[src/rtl/regmem_pkg.sv]
// Shared types and default widths for the register-memory master and responder.
package regmem_pkg;

  localparam int unsigned REGMEM_DATA_W = 16;
  localparam int unsigned REGMEM_ADDR_W = 2;

  typedef enum logic [1:0] {
    IDLE  = 2'd0,
    WRITE = 2'd1,
    READ  = 2'd2,
    RESP  = 2'd3
  } state_t;

endpackage

[src/rtl/regmem_timeout_ctr.sv]
// Access timeout counter: counts cycles spent waiting for ack.
// expired pulses in the cycle whose tick would bring the count to TIMEOUT_CYCLES.
module regmem_timeout_ctr #(
  parameter int unsigned TIMEOUT_CYCLES = 15
) (
  input  logic clk,
  input  logic reset,
  input  logic clear,
  input  logic tick,
  output logic expired
);

  localparam int unsigned CntW = $clog2(TIMEOUT_CYCLES + 1);

  logic [CntW-1:0] cnt_q;

  always_ff @(posedge clk) begin
    if (reset || clear) begin
      cnt_q <= '0;
    end else if (tick) begin
      cnt_q <= cnt_q + 1'b1;
    end
  end

  assign expired = tick && (cnt_q == CntW'(TIMEOUT_CYCLES - 1));

endmodule

[src/rtl/regmem_master.sv]
// Register-memory master: turns cmd requests into sel/ack responder accesses.
// Define REGMEM_TIMEOUT_EN to abort accesses that see no ack within TIMEOUT_CYCLES.
module regmem_master
  import regmem_pkg::*;
#(
  parameter int unsigned DATA_W         = REGMEM_DATA_W,
  parameter int unsigned ADDR_W         = REGMEM_ADDR_W,
  parameter int unsigned TIMEOUT_CYCLES = 15
) (
  input  logic              clk,
  input  logic              reset,
  input  logic              cmd_valid,
  output logic              cmd_ready,
  input  logic              cmd_wr,
  input  logic [ADDR_W-1:0] cmd_addr,
  input  logic [DATA_W-1:0] cmd_wdata,
  output logic              sel,
  output logic              wr,
  output logic [ADDR_W-1:0] addr,
  output logic [DATA_W-1:0] wdata,
  input  logic [DATA_W-1:0] rdata,
  input  logic              ack,
  output logic              rsp_valid,
  input  logic              rsp_ready,
  output logic [DATA_W-1:0] rsp_rdata,
  output logic              rsp_err
);

  state_t state_q, state_d;
  logic   busy, accept, timeout, done;

  assign busy      = (state_q == WRITE) || (state_q == READ);
  assign cmd_ready = (state_q == IDLE) && !reset;
  assign accept    = cmd_ready && cmd_valid;
  assign done      = busy && (ack || timeout);
  assign rsp_valid = (state_q == RESP);

  always_comb begin
    state_d = state_q;
    unique case (state_q)
      IDLE:        if (cmd_valid) state_d = cmd_wr ? WRITE : READ;
      WRITE, READ: if (ack || timeout) state_d = RESP;
      RESP:        if (rsp_ready) state_d = IDLE;
      default:     state_d = IDLE;
    endcase
  end

  // Bus outputs are registered so sel/wr/addr/wdata are glitch-free for the responder.
  always_ff @(posedge clk) begin
    if (reset) begin
      state_q   <= IDLE;
      sel       <= 1'b0;
      wr        <= 1'b0;
      addr      <= '0;
      wdata     <= '0;
      rsp_rdata <= '0;
    end else begin
      state_q <= state_d;
      if (accept) begin
        sel   <= 1'b1;
        wr    <= cmd_wr;
        addr  <= cmd_addr;
        wdata <= cmd_wdata;
      end else if (done) begin
        sel       <= 1'b0;
        wr        <= 1'b0;
        rsp_rdata <= ((state_q == READ) && ack) ? rdata : '0;
      end
    end
  end

`ifdef REGMEM_TIMEOUT_EN
  logic err_q;

  regmem_timeout_ctr #(
    .TIMEOUT_CYCLES(TIMEOUT_CYCLES)
  ) u_timeout_ctr (
    .clk    (clk),
    .reset  (reset),
    .clear  (accept),
    .tick   (busy && !ack),
    .expired(timeout)
  );

  // A same-cycle ack wins over expiry, so the error is simply "finished without ack".
  always_ff @(posedge clk) begin
    if (reset) begin
      err_q <= 1'b0;
    end else if (done) begin
      err_q <= !ack;
    end
  end

  assign rsp_err = err_q;
`else
  logic unused_timeout_cfg;
  assign unused_timeout_cfg = ^TIMEOUT_CYCLES;
  assign timeout            = 1'b0;
  assign rsp_err            = 1'b0;
`endif

endmodule

[config.mk]
export PLATFORM = asap7
export DESIGN_NAME = regmem_master
export DESIGN_NICKNAME = d
export VERILOG_FILES = /design/src/rtl/regmem_pkg.sv /design/src/rtl/regmem_timeout_ctr.sv /design/src/rtl/regmem_master.sv
export SDC_FILE = /design/constraint.sdc
export NUM_CORES = 1
export LEC_CHECK = 0
export BUFFER_PORTS_ARGS = -buffer_cell BUFx2_ASAP7_75t_R
export CAP_MARGIN = 25
export CORE_UTILIZATION = 35
export CORNER = WC
export CTS_CLUSTER_DIAMETER = 10
export DETAILED_ROUTE_END_ITERATION = 12
export HOLD_SLACK_MARGIN = 10.0
export PLACE_DENSITY = 0.68
export SLEW_MARGIN = 20
export SYNTH_ARGS = -nofsm -noshare
export SYNTH_HDL_FRONTEND = slang
export SYNTH_HIERARCHICAL = 1
export SYNTH_MINIMUM_KEEP_SIZE = 0
export SYNTH_SLANG_ARGS = --single-unit
export TNS_END_PERCENT = 1
[constraint.sdc]
# times in ps, capacitances in fF
create_clock -name clk -period 315 [get_ports clk]
set_input_delay 15.75 -clock clk [delete_from_list [all_inputs] [get_ports clk]]
set_output_delay 15.75 -clock clk [all_outputs]
set_load 2 [all_outputs]
Word level (Yosys, flattened, before mapping)
Index checks and enable logic that the tools add are counted.
{"block": "totals", "elab_cells": 33, "output_inout_bits": 39, "rom_bits": 0, "in_bits": 40, "memories": 0, "ram_bits": 0, "register_bits": 38, "latch_bits": 0}
{"block": "classes", "n_eq_ne": 6, "n_addsub": 0, "n_div": 0, "reduce_logical": 11, "mux": 9, "mul": 0, "magnitude_cmp": 0, "shifts": 0, "n_bitwise": 1}
{"operator": "16-bit 2-to-1 mux", "count": 1}
{"operator": "2-bit 2-to-1 mux", "count": 4}
{"operator": "2-bit one-hot mux with 3 select lines", "count": 1}
{"operator": "2-bit equality test, second input constant", "count": 2}
{"operator": "1-bit logical AND", "count": 4}
{"operator": "2-bit inequality test, second input constant", "count": 2}
{"operator": "1-bit 2-to-1 mux", "count": 3}
{"operator": "3-bit AND reduction", "count": 1}
{"operator": "2-bit by 1-bit equality test with 1-bit output, second input constant", "count": 1}
{"operator": "2-bit logical NOT", "count": 1}
{"operator": "2-bit by 1-bit inequality test with 1-bit output, second input constant", "count": 1}
{"operator": "2-bit AND reduction", "count": 1}
{"operator": "2-bit nonzero test", "count": 1}
{"operator": "2-bit OR reduction", "count": 1}
{"operator": "1-bit logical NOT", "count": 1}
{"operator": "1-bit logical OR", "count": 1}
{"operator": "1-bit inverter", "count": 1}

Logic depth before layout (Yosys ltp)
Gate-level depths: netlist of run 1.
{"block": "logic_depth", "depth_word": 5, "ltp_mapped": 6, "mapped_depth_nobuf": 3}

Worst setup path before layout of run 1
Ideal clock, no wire load.
{"block": "synth_timing", "path_type": "reg2reg", "from": "register state_q[1]", "to": "register rsp_rdata[0]", "slack_ps": 7.0, "required_time_ps": 287.7, "arrival_ps": 280.6, "period_less_slack_ps": 308.0, "setup_ps": 27.3, "stages_incl_launch_ff": 7, "path_buffers": 3, "path_cell_list": "DFFHQNx1 > BUFx6f > INVx3 > AND4x2 > BUFx6f > AO32x1 > BUFx3"}
{"block": "synth_via", "elab_chain_cells": 5, "elab_cells_between_ends": 11, "classes_between": "eq/ne (2); mux (1); bitwise (1); reduce/logical (7)"}
{"element": "start: declaration", "line": "regmem_master.sv:29", "rtl": "state_t state_q, state_d;"}
{"element": "start signal: assignment", "line": "regmem_master.sv:58", "rtl": "state_q <= state_d;"}
{"element": "2-bit logical NOT", "line": "regmem_master.sv:33", "rtl": "assign cmd_ready = (state_q == IDLE) && !reset;"}
{"element": "1-bit logical AND", "line": "regmem_master.sv:33"}
{"element": "1-bit logical AND", "line": "regmem_master.sv:34", "rtl": "assign accept = cmd_ready && cmd_valid;"}
{"element": "1-bit inverter (no line)"}
{"element": "2-bit AND reduction (no line)"}
{"element": "end signal: assignment", "line": "regmem_master.sv:67", "rtl": "rsp_rdata <= ((state_q == READ) && ack) ? rdata : '0;"}
{"element": "end: declaration", "line": "regmem_master.sv:25", "rtl": "output logic [DATA_W-1:0] rsp_rdata,"}
Several ways; a longest one is shown, not always the timed one.
A chain may end at the register's enable or synchronous reset.

Final worst setup path of run 1
{"block": "layout_timing", "from": "register state_q[0]", "to": "register rsp_rdata[10]"}
Same word-level chain as after synthesis.

==> flow_summary.toml, run 1 <==
[run_status]
status = "complete, but fails checks"
violations = "negative setup slack"

[sta]
report.final.slew_viol_count = 0
final.setup.tns_ps = -27.9
fin_worst_skew_ps = 5.14
rsz0062_at_grt = "true"
finalHoldViolations = 0
worst_slack_ps = -6.21
setup_violations = 10
tightest_slew_ps = 163
max_freq_ghz = 3.11
relSlewSlack_pct = 49.0
period_needed_ps = 321
post-route-period-util_pct = 102

[synth]
yosysUniqueCellTypes = 21
synthCells = 182
synth_top_flop_cell = "DFFHQNx1"
synthTopCellsByArea = "DFFHQNx1 45%, AOI211x1 13%, AO32x1 8.5%, INVx1 6.9%, AO21x1 6.7%"
yosysTopAreaCellShare_pct = 44.9
async_flop_share_pct = 0
ys_seq_area_share_pct = 44.9
ys_seq_elements = 38
synth_top_cell_by_area = "DFFHQNx1"
netlist_area_um2 = 24.7
synth_nets = 222
ys.warnings.count = 32
synth_area_per_cell_um2 = 0.136

[min_path]
hold_class = "in2reg"

[global_route]
grt_pass1_wl_um = 984
grt_max_degree = 22
grt_pass1_vias = 2256
overflow = 0
grtUsageTotal_pct = 6.97

[worst_setup_path]
critPathArrivalTime_ps = 377
critPathKind = "reg2reg"
cp-end-kind = "flip-flop"
crit_path_max_fanout = 5
cp-start-kind = "flip-flop"
rrSetupSlack_ps = -6
cp.required_ps = 371

[flow_run]
drv_cap = 0

[floorplan]
io_pins = 79
dieArea_um2 = 108
initial_core_util_pct = 36.6
die_height_um = 10.4
core_region_area_um2 = 67.4
rows = 30
die_width_um = 10.4

[route]
vias = 2171
wl_m3_um = 280
avgRoutedWirePerCell_um = 1.51
drtIter0Drc = 39
wl_m2_um = 230
drtPass1Iterations = 2
dr_wl_m4_um = 60
ant_nets = 0
drc_errors = 0
routed_wl_um = 602
highest_layer = "M5"
vias_per_cell = 5.45

[power]
p_comb_share_pct = 29.4
p_per_area_nw_per_um2 = 6650
ir_worst_vdd_uv = 1750
swShare_pct = 28.6
clkPwrFrac_pct = 20.3
total_leakage_power_nw = 457
netSwitchingPower_uw = 72.2
seq_power_share_pct = 50.3
p_int_uw = 180

[clocking]
clkTransAtPathRegs_ps = 49
cts_buffer_depth = 2
cts_tree = "built"
root_buffer = "BUFx2"
cts_buffers = 5
cts_sinks = 38
cts.htree.levels = 2
clk_latency_ps = 75

[cells_and_area]
area_delta_synth_final_pct = 53.8
n_antenna_cell = 0
nFillCells = 375
layout.nets = 378
final_core_util_pct = 56.3
drive_gt1_share_pct = 58.3

[placed_design]
port_buffers = 77
hpwlAfterDp_um = 377
dp_slack_ps = 4.64
place_congestion = 0.512
## layout by cell type (no fill, tap or decap)
cell,n
AND2x2,2
AND2x4,1
AND3x1,3
AND4x2,2
AO21x1,19
AO32x1,18
AOI211x1,19
AOI21x1,2
BUFx12f,1
BUFx2,175
BUFx3,4
BUFx4,1
BUFx6f,3
DFFHQNx1,38
INVx1,39
INVx3,1
NAND2x2,4
NOR2x1,2
OA21x2,1
OA31x2,1
TIELOx1,1
XOR2x2,1
## cell families (layout without fill, tap and decap cells)
logic type                Yosys count  in the layout  synth area share [%]
buffers and inverters              72            224                  19.1
AOI/OAI and AO/OA                  60             60                  31.0
DFF                                38             38                  44.9
and+or+nand+nor                    10             14                  4.14
other                               1              1                 0.177
xor gates and xnor gates            1              1                 0.709
## synth_stat cells, types with 2 or more instances
library cell / number
AND2x2: 2
AND3x1: 3
AO21x1: 19
AO32x1: 18
AOI211x1: 19
AOI21x1: 2
BUFx2: 13
BUFx3: 13
BUFx6f: 5
DFFHQNx1: 38
INVx1: 39
NOR2x1: 2
## critical path, stage by stage (launching register included)
cell and delay (ps):
DFFHQNx1 94, BUFx3 39, BUFx6f 26, XOR2x2 62
NAND2x2 37, AO32x1 43
## path summary, 6_finish.rpt
kind | depth (start not counted) | from | endpoint
max | 5 | state_q[0] | rsp_rdata[10]
min | 3 | ack | sel
max reg2reg | 5 | state_q[0] | rsp_rdata[10]
min reg2reg | 2 | rsp_rdata[15] | rsp_rdata[15]
## stage by stage
stage	hold slack, ps	total power [mW]	instance area, um^2	std cells
floorplan	28.5	0.169	24.7	182
finish	13.1	0.252	37.9	398
CTS	11.9	0.251	37.0	386
global route	10.1	0.261	37.9	398
global placement	52.3	0.182	29.9	297
detailed placement	52.9	0.183	29.9	297
## sequential cells by signal (all words and copies together), names as in the netlist
register and cells:
rsp_rdata 16, wdata 16, addr 2, state_q 2, sel 1, wr 1
## power groups by stage
stage | registers [mW] | logic [mW] | clock network (mW)
floorplan | 0.131 | 0.0382 | 0
global placement | 0.132 | 0.0505 | 0
detailed placement | 0.132 | 0.0509 | 0
CTS | 0.127 | 0.0717 | 0.0519
global route | 0.127 | 0.0778 | 0.0554
finish | 0.127 | 0.0741 | 0.0513
## timing repair
action	4_1_cts	5_1_grt
hold buffers	73	12
gates cloned	5	0
endpoints found under the setup margin	10	20
hold endpoints to repair	38	12
setup buffers	4	0
gates resized for setup	15	1
pin swaps	6	6
## cell type report
type | count | area, um^2 | share of cell area, %
well taps | 60 | 1.75 | 4.61
inverters | 40 | 1.78 | 4.69
clock buffers | 7 | 0.510 | 1.35
multi-input cells | 75 | 9.37 | 24.7
flip-flops and latches | 38 | 11.1 | 29.2
repair buffers | 177 | 13.4 | 35.3
tie cells | 1 | 0.0437 | 0.115
## layer usage
metal	up-vias	GRT usage, %
M1	909	-
M4	36	4.03
M2	1109	13.3
M6	0	0
M3	117	13.9
M5	0	2.77
M7	-	0
(Power assumes the default switching activity.)
==> run 2: changes to the inputs <==
CELL_PAD_IN_SITES_DETAIL_PLACEMENT = 0   (was not set)
CELL_PAD_IN_SITES_GLOBAL_PLACEMENT = 1   (was not set)
CORE_UTILIZATION = 34   (was 35)
PLACE_DENSITY = 0.82   (was 0.68)
==> run 2 against run 1 <==
The run still ends with negative setup slack unresolved. Global-route usage down 0.38 points. Utilization down 0.97 points. Sequential power about the same. Final area up 3.5%. First-iteration DRC count down 13%. Non-clock buffer count up 16. Sequential share of layout area down 1.0 points. Register-to-register slack better by 3 ps. Clock-buffer cell count up 1.
==> flow_summary.toml, run 2 (synthesized netlist as in run 1, its figures left out) <==
[sta]
rsz0062_at_grt = "true"
fin_worst_skew_ps = 5.84
report.final.slew_viol_count = 0
relSlewSlack_pct = 48.8
setup_violations = 11
tightest_slew_ps = 164
worst_slack_ps = -3.63
fin_hold_ws_ps = 13.8
post-route-period-util_pct = 101
max_freq_ghz = 3.14
period_needed_ps = 319
finalHoldViolations = 0

[cells_and_area]
final_cell_mix = "188 x BUFx2, 39 x INVx1, 38 x DFFHQNx1"
area_delta_synth_final_pct = 59.2
finalInstanceArea_um2 = 39.3
final_common_cell = "BUFx2"
n_antenna_cell = 0
largestRegisters = "rsp_rdata: 16 flops, wdata: 16 flops"
fin_cells = 415
drive_gt1_share_pct = 60.1
final_core_util_pct = 55.4
layout.nets = 392

[global_route]
grt_max_degree = 21
grtUsageTotal_pct = 6.58
overflow = 0
grt_pass1_vias = 2284
grt_pass1_wl_um = 943

[route]
routed_wl_um = 592
wl_m2_um = 208
vias_per_cell = 5.32
dr_wl_m4_um = 62
avgRoutedWirePerCell_um = 1.43
drtIter0Drc = 34
drtPass1Iterations = 2
drc_errors = 0
wl_m3_um = 294
vias = 2209
ant_nets = 0

[clocking]
cts.htree.levels = 2
clkTransAtPathRegs_ps = 51
cts_buffer_depth = 2
cts_sinks = 38
cts_buffers = 5
root_buffer = "BUFx2"
clk_latency_ps = 77
cts_tree = "built"

[worst_setup_path]
path_cells = "BUFx3 -> BUFx4f -> XOR2x1 -> NAND2x2 -> AO32x1"
critPathKind = "reg2reg"
critPathArrivalTime_ps = 376
crit_path_max_fanout = 9
slowest_delay_ps = 94
critPathSlowestCell = "DFFHQNx1"
cp.required_ps = 372
cp-end-kind = "flip-flop"
cp-start-kind = "flip-flop"

[placed_design]
dp_slack_ps = 5.77
placed_cells = 297
place_congestion = 0.510
port_buffers = 77
place_area_um2 = 29.9
hpwlAfterDp_um = 369

[floorplan]
rows = 31
die_width_um = 10.5
initial_core_util_pct = 34.8
io_pins = 79
core_region_area_um2 = 71.0
dieArea_um2 = 111
die_height_um = 10.5

[power]
ir_worst_vdd_uv = 1790
total_leakage_power_nw = 482
p_per_area_nw_per_um2 = 6810

[run_status]
status = "complete, but fails checks"
violations = "negative setup slack"

[min_path]
hold_class = "in2reg"

[flow_run]
drv_cap = 0
==> run 2: area by class of cell <==
| type | instances | area [um^2] |
|---|---|---|
| fillers | 411 | 31.7 |
| repair buffers | 193 | 14.7 |
| flip-flops and latches | 38 | 11.1 |
| multi-input cells | 73 | 9.11 |
| well taps | 62 | 1.81 |
| inverters | 40 | 1.78 |
| clock buffers | 8 | 0.758 |
| tie cells | 1 | 0.0437 |
==> run 2: path summary, 6_finish.rpt <==
path                 startpoint       endpoint  slack, ps  depth (start not counted)
setup / recovery     state_q[1]   rsp_rdata[2]         -4                          5
hold reg to reg   rsp_rdata[13]  rsp_rdata[13]        100                          2
setup reg to reg     state_q[1]   rsp_rdata[2]         -4                          5
hold / removal        rdata[13]  rsp_rdata[13]         14                          4
==> run 2: critical path, delay by kind of cell, from the launching register on <==
family                    cells  cell delay, ps
DFF                           1              94
and+or+nand+nor               1              42
buffers and inverters         2              69
AOI/OAI and AO/OA             1              43
xor gates and xnor gates      1              49
==> run 2: what timing repair did <==
action,CTS,global route
hold buffers,86,16
setup buffers,5,0
endpoints found under the setup margin,1,37
hold endpoints to repair,38,16
cloned,3,0
resized for setup,16,2
pin swaps,2,2
==> run 2: per-stage QoR <==
step                total power, mW  setup TNS [ps]
detailed placement            0.182               0
CTS                           0.266           -16.1
finish                        0.268           -19.6
global placement              0.182               0
floorplan                     0.169               0
global route                  0.276            -259
==> run 2: routing by layer <==
metal,part of all wire [%],GRT usage [%]
M7,0,0
M6,0,0
M5,4.4,2.45
M4,10,3.78
M3,50,13.9
M2,35,12.0
==> run 2: where the power goes <==
part	internal (mW)	switching [mW]
clock network	0.0300	0.0359
logic	0.0409	0.0335
registers	0.123	0.00400
total	0.194	0.0735
==> run 3: changes to the inputs <==
CORE_UTILIZATION = 35   (was 34)
PLACE_DENSITY = 0.85   (was 0.82)
clock period = 399 ps   (was 315 ps; I/O delays follow)
==> run 3 against run 2 <==
The flow now finishes without violations. Maximum frequency is 8.7% lower. Non-clock buffer count is 37 lower. Final area shrank 9.2%. Routed wire length decreased by 14%. Setup slack gained 53 ps. Worst hold slack better by 1.4 ps. Largest cell class unchanged.
==> flow_summary.toml, run 3 (synthesized netlist as in run 1, its figures left out) <==
[run_status]
status = "completed"

[worst_setup_path]
cp-end-kind = "flip-flop"
critPathArrivalTime_ps = 406
crit_path_max_fanout = 21
critPathKind = "reg2reg"
cp-start-kind = "flip-flop"
cp.required_ps = 455

[global_route]
grt_pass1_wl_um = 865
overflow = 0
grtUsageTotal_pct = 6.04
grt_max_degree = 21
grt_pass1_vias = 2163

[sta]
rsz0062_at_grt = "false"
tightest_slew_ps = 160
relSlewSlack_pct = 50.0
period_needed_ps = 349
post-route-period-util_pct = 87.5
final.setup.tns_ps = 0
max_freq_ghz = 2.86
report.final.slew_viol_count = 0
setup_violations = 0
fin_worst_skew_ps = 4.35
fin_hold_ws_ps = 15.2
finalHoldViolations = 0

[cells_and_area]
n_antenna_cell = 0
final_cell_mix = "161 x BUFx2, 39 x INVx1, 38 x DFFHQNx1"
finalInstanceArea_um2 = 35.7
fin_cells = 374
drive_gt1_share_pct = 54.8
layout.nets = 353
largestRegisters = "rsp_rdata: 16 flops, wdata: 16 flops"
area_delta_synth_final_pct = 44.6
final_common_cell = "BUFx2"

[floorplan]
die_height_um = 10.4
die_width_um = 10.4
initial_core_util_pct = 36.6
dieArea_um2 = 108
io_pins = 79
rows = 30
core_region_area_um2 = 67.4

[route]
drtIter0Drc = 67
vias_per_cell = 5.43
routed_wl_um = 512
avgRoutedWirePerCell_um = 1.37
drtPass1Iterations = 4
ant_nets = 0
drc_errors = 0
vias = 2029

[placed_design]
place_area_um2 = 29.7
placed_cells = 294
port_buffers = 77
hpwlAfterDp_um = 365
place_congestion = 0.521

[clocking]
cts_sinks = 38
cts_tree = "built"
cts_resized = 0
cts_buffers = 5
cts.htree.levels = 2
cts_buffer_depth = 2
clk_latency_ps = 74
clkTransAtPathRegs_ps = 53
root_buffer = "BUFx2"

[power]
p_per_area_nw_per_um2 = 5570
netSwitchingPower_uw = 53.6
total_leakage_power_nw = 424
finalPower_uw = 199
clkPwrFrac_pct = 25.7
seq_power_share_pct = 50.4
p_int_uw = 145
swShare_pct = 27.0
ir_worst_vdd_uv = 1780
p_comb_share_pct = 23.9

[min_path]
hold_class = "in2reg"

[flow_run]
drv_cap = 0
-- run 3: changes by cell type in the layout (fill, tap and decap cells not counted), sizes merged --
cell and change:
AND4 -1, BUF -37, NAND2 -1
-- run 3: worst paths after layout --
path,startpoint,endpoint,slack (ps),depth (start not counted)
setup reg to reg,state_q[0],wdata[1],50,4
setup / recovery,state_q[0],wdata[1],50,4
hold / removal,reset,wr,15,3
hold reg to reg,rsp_rdata[0],rsp_rdata[0],100,2
-- run 3: power by group through the flow --
stage	clock (mW)	sequential [mW]	combinational, mW
after floorplan	0	0.104	0.0302
after global placement	0	0.104	0.0387
after detailed placement	0	0.104	0.0387
after CTS	0.0519	0.100	0.0479
after global routing	0.0545	0.101	0.0502
final	0.0510	0.100	0.0475
-- run 3: layer usage --
| layer | part of all wire, % | up-vias | GRT usage [%] | routed length [um] |
|---|---|---|---|---|
| M7 | 0 | - | 0 | 0 |
| M6 | 0 | 0 | 0 | 0 |
| M1 | - | 853 | - | - |
| M2 | 39 | 1041 | 11.9 | 199 |
| M3 | 46 | 101 | 11.8 | 234 |
| M5 | 6.1 | 0 | 2.77 | 31 |
| M4 | 9.0 | 34 | 3.18 | 46 |
-- run 3: area by class of cell --
type	instances	area [um^2]
clock buffers	8	0.758
fillers	375	31.7
inverters	40	1.78
multi-input cells	71	8.84
flip-flops and latches	38	11.1
well taps	60	1.75
tie cells	1	0.0437
repair buffers	156	11.4
-- run 3: stage by stage --
step / setup slack [ps] / util (%)
4_1_cts: 2.73 / 52.8
3_5_place_dp: 79.3 / 44.0
6_report: 49.8 / 52.9
3_3_place_gp: 81.4 / 44.0
5_1_grt: 32.7 / 52.9
2_1_floorplan: 91.0 / -
-- run 3: what timing repair did --
action,4_1_cts,5_1_grt
hold buffers,71,2
endpoints found under the setup margin,0,1
endpoints found under the hold margin,37,2
setup buffers,0,0
-- run 3: worst max-delay path, stage by stage, from the launching register on --
cell and delay (ps):
DFFHQNx1 92, AND2x4 64, AND3x1 74, BUFx5 62
AO21x1 35
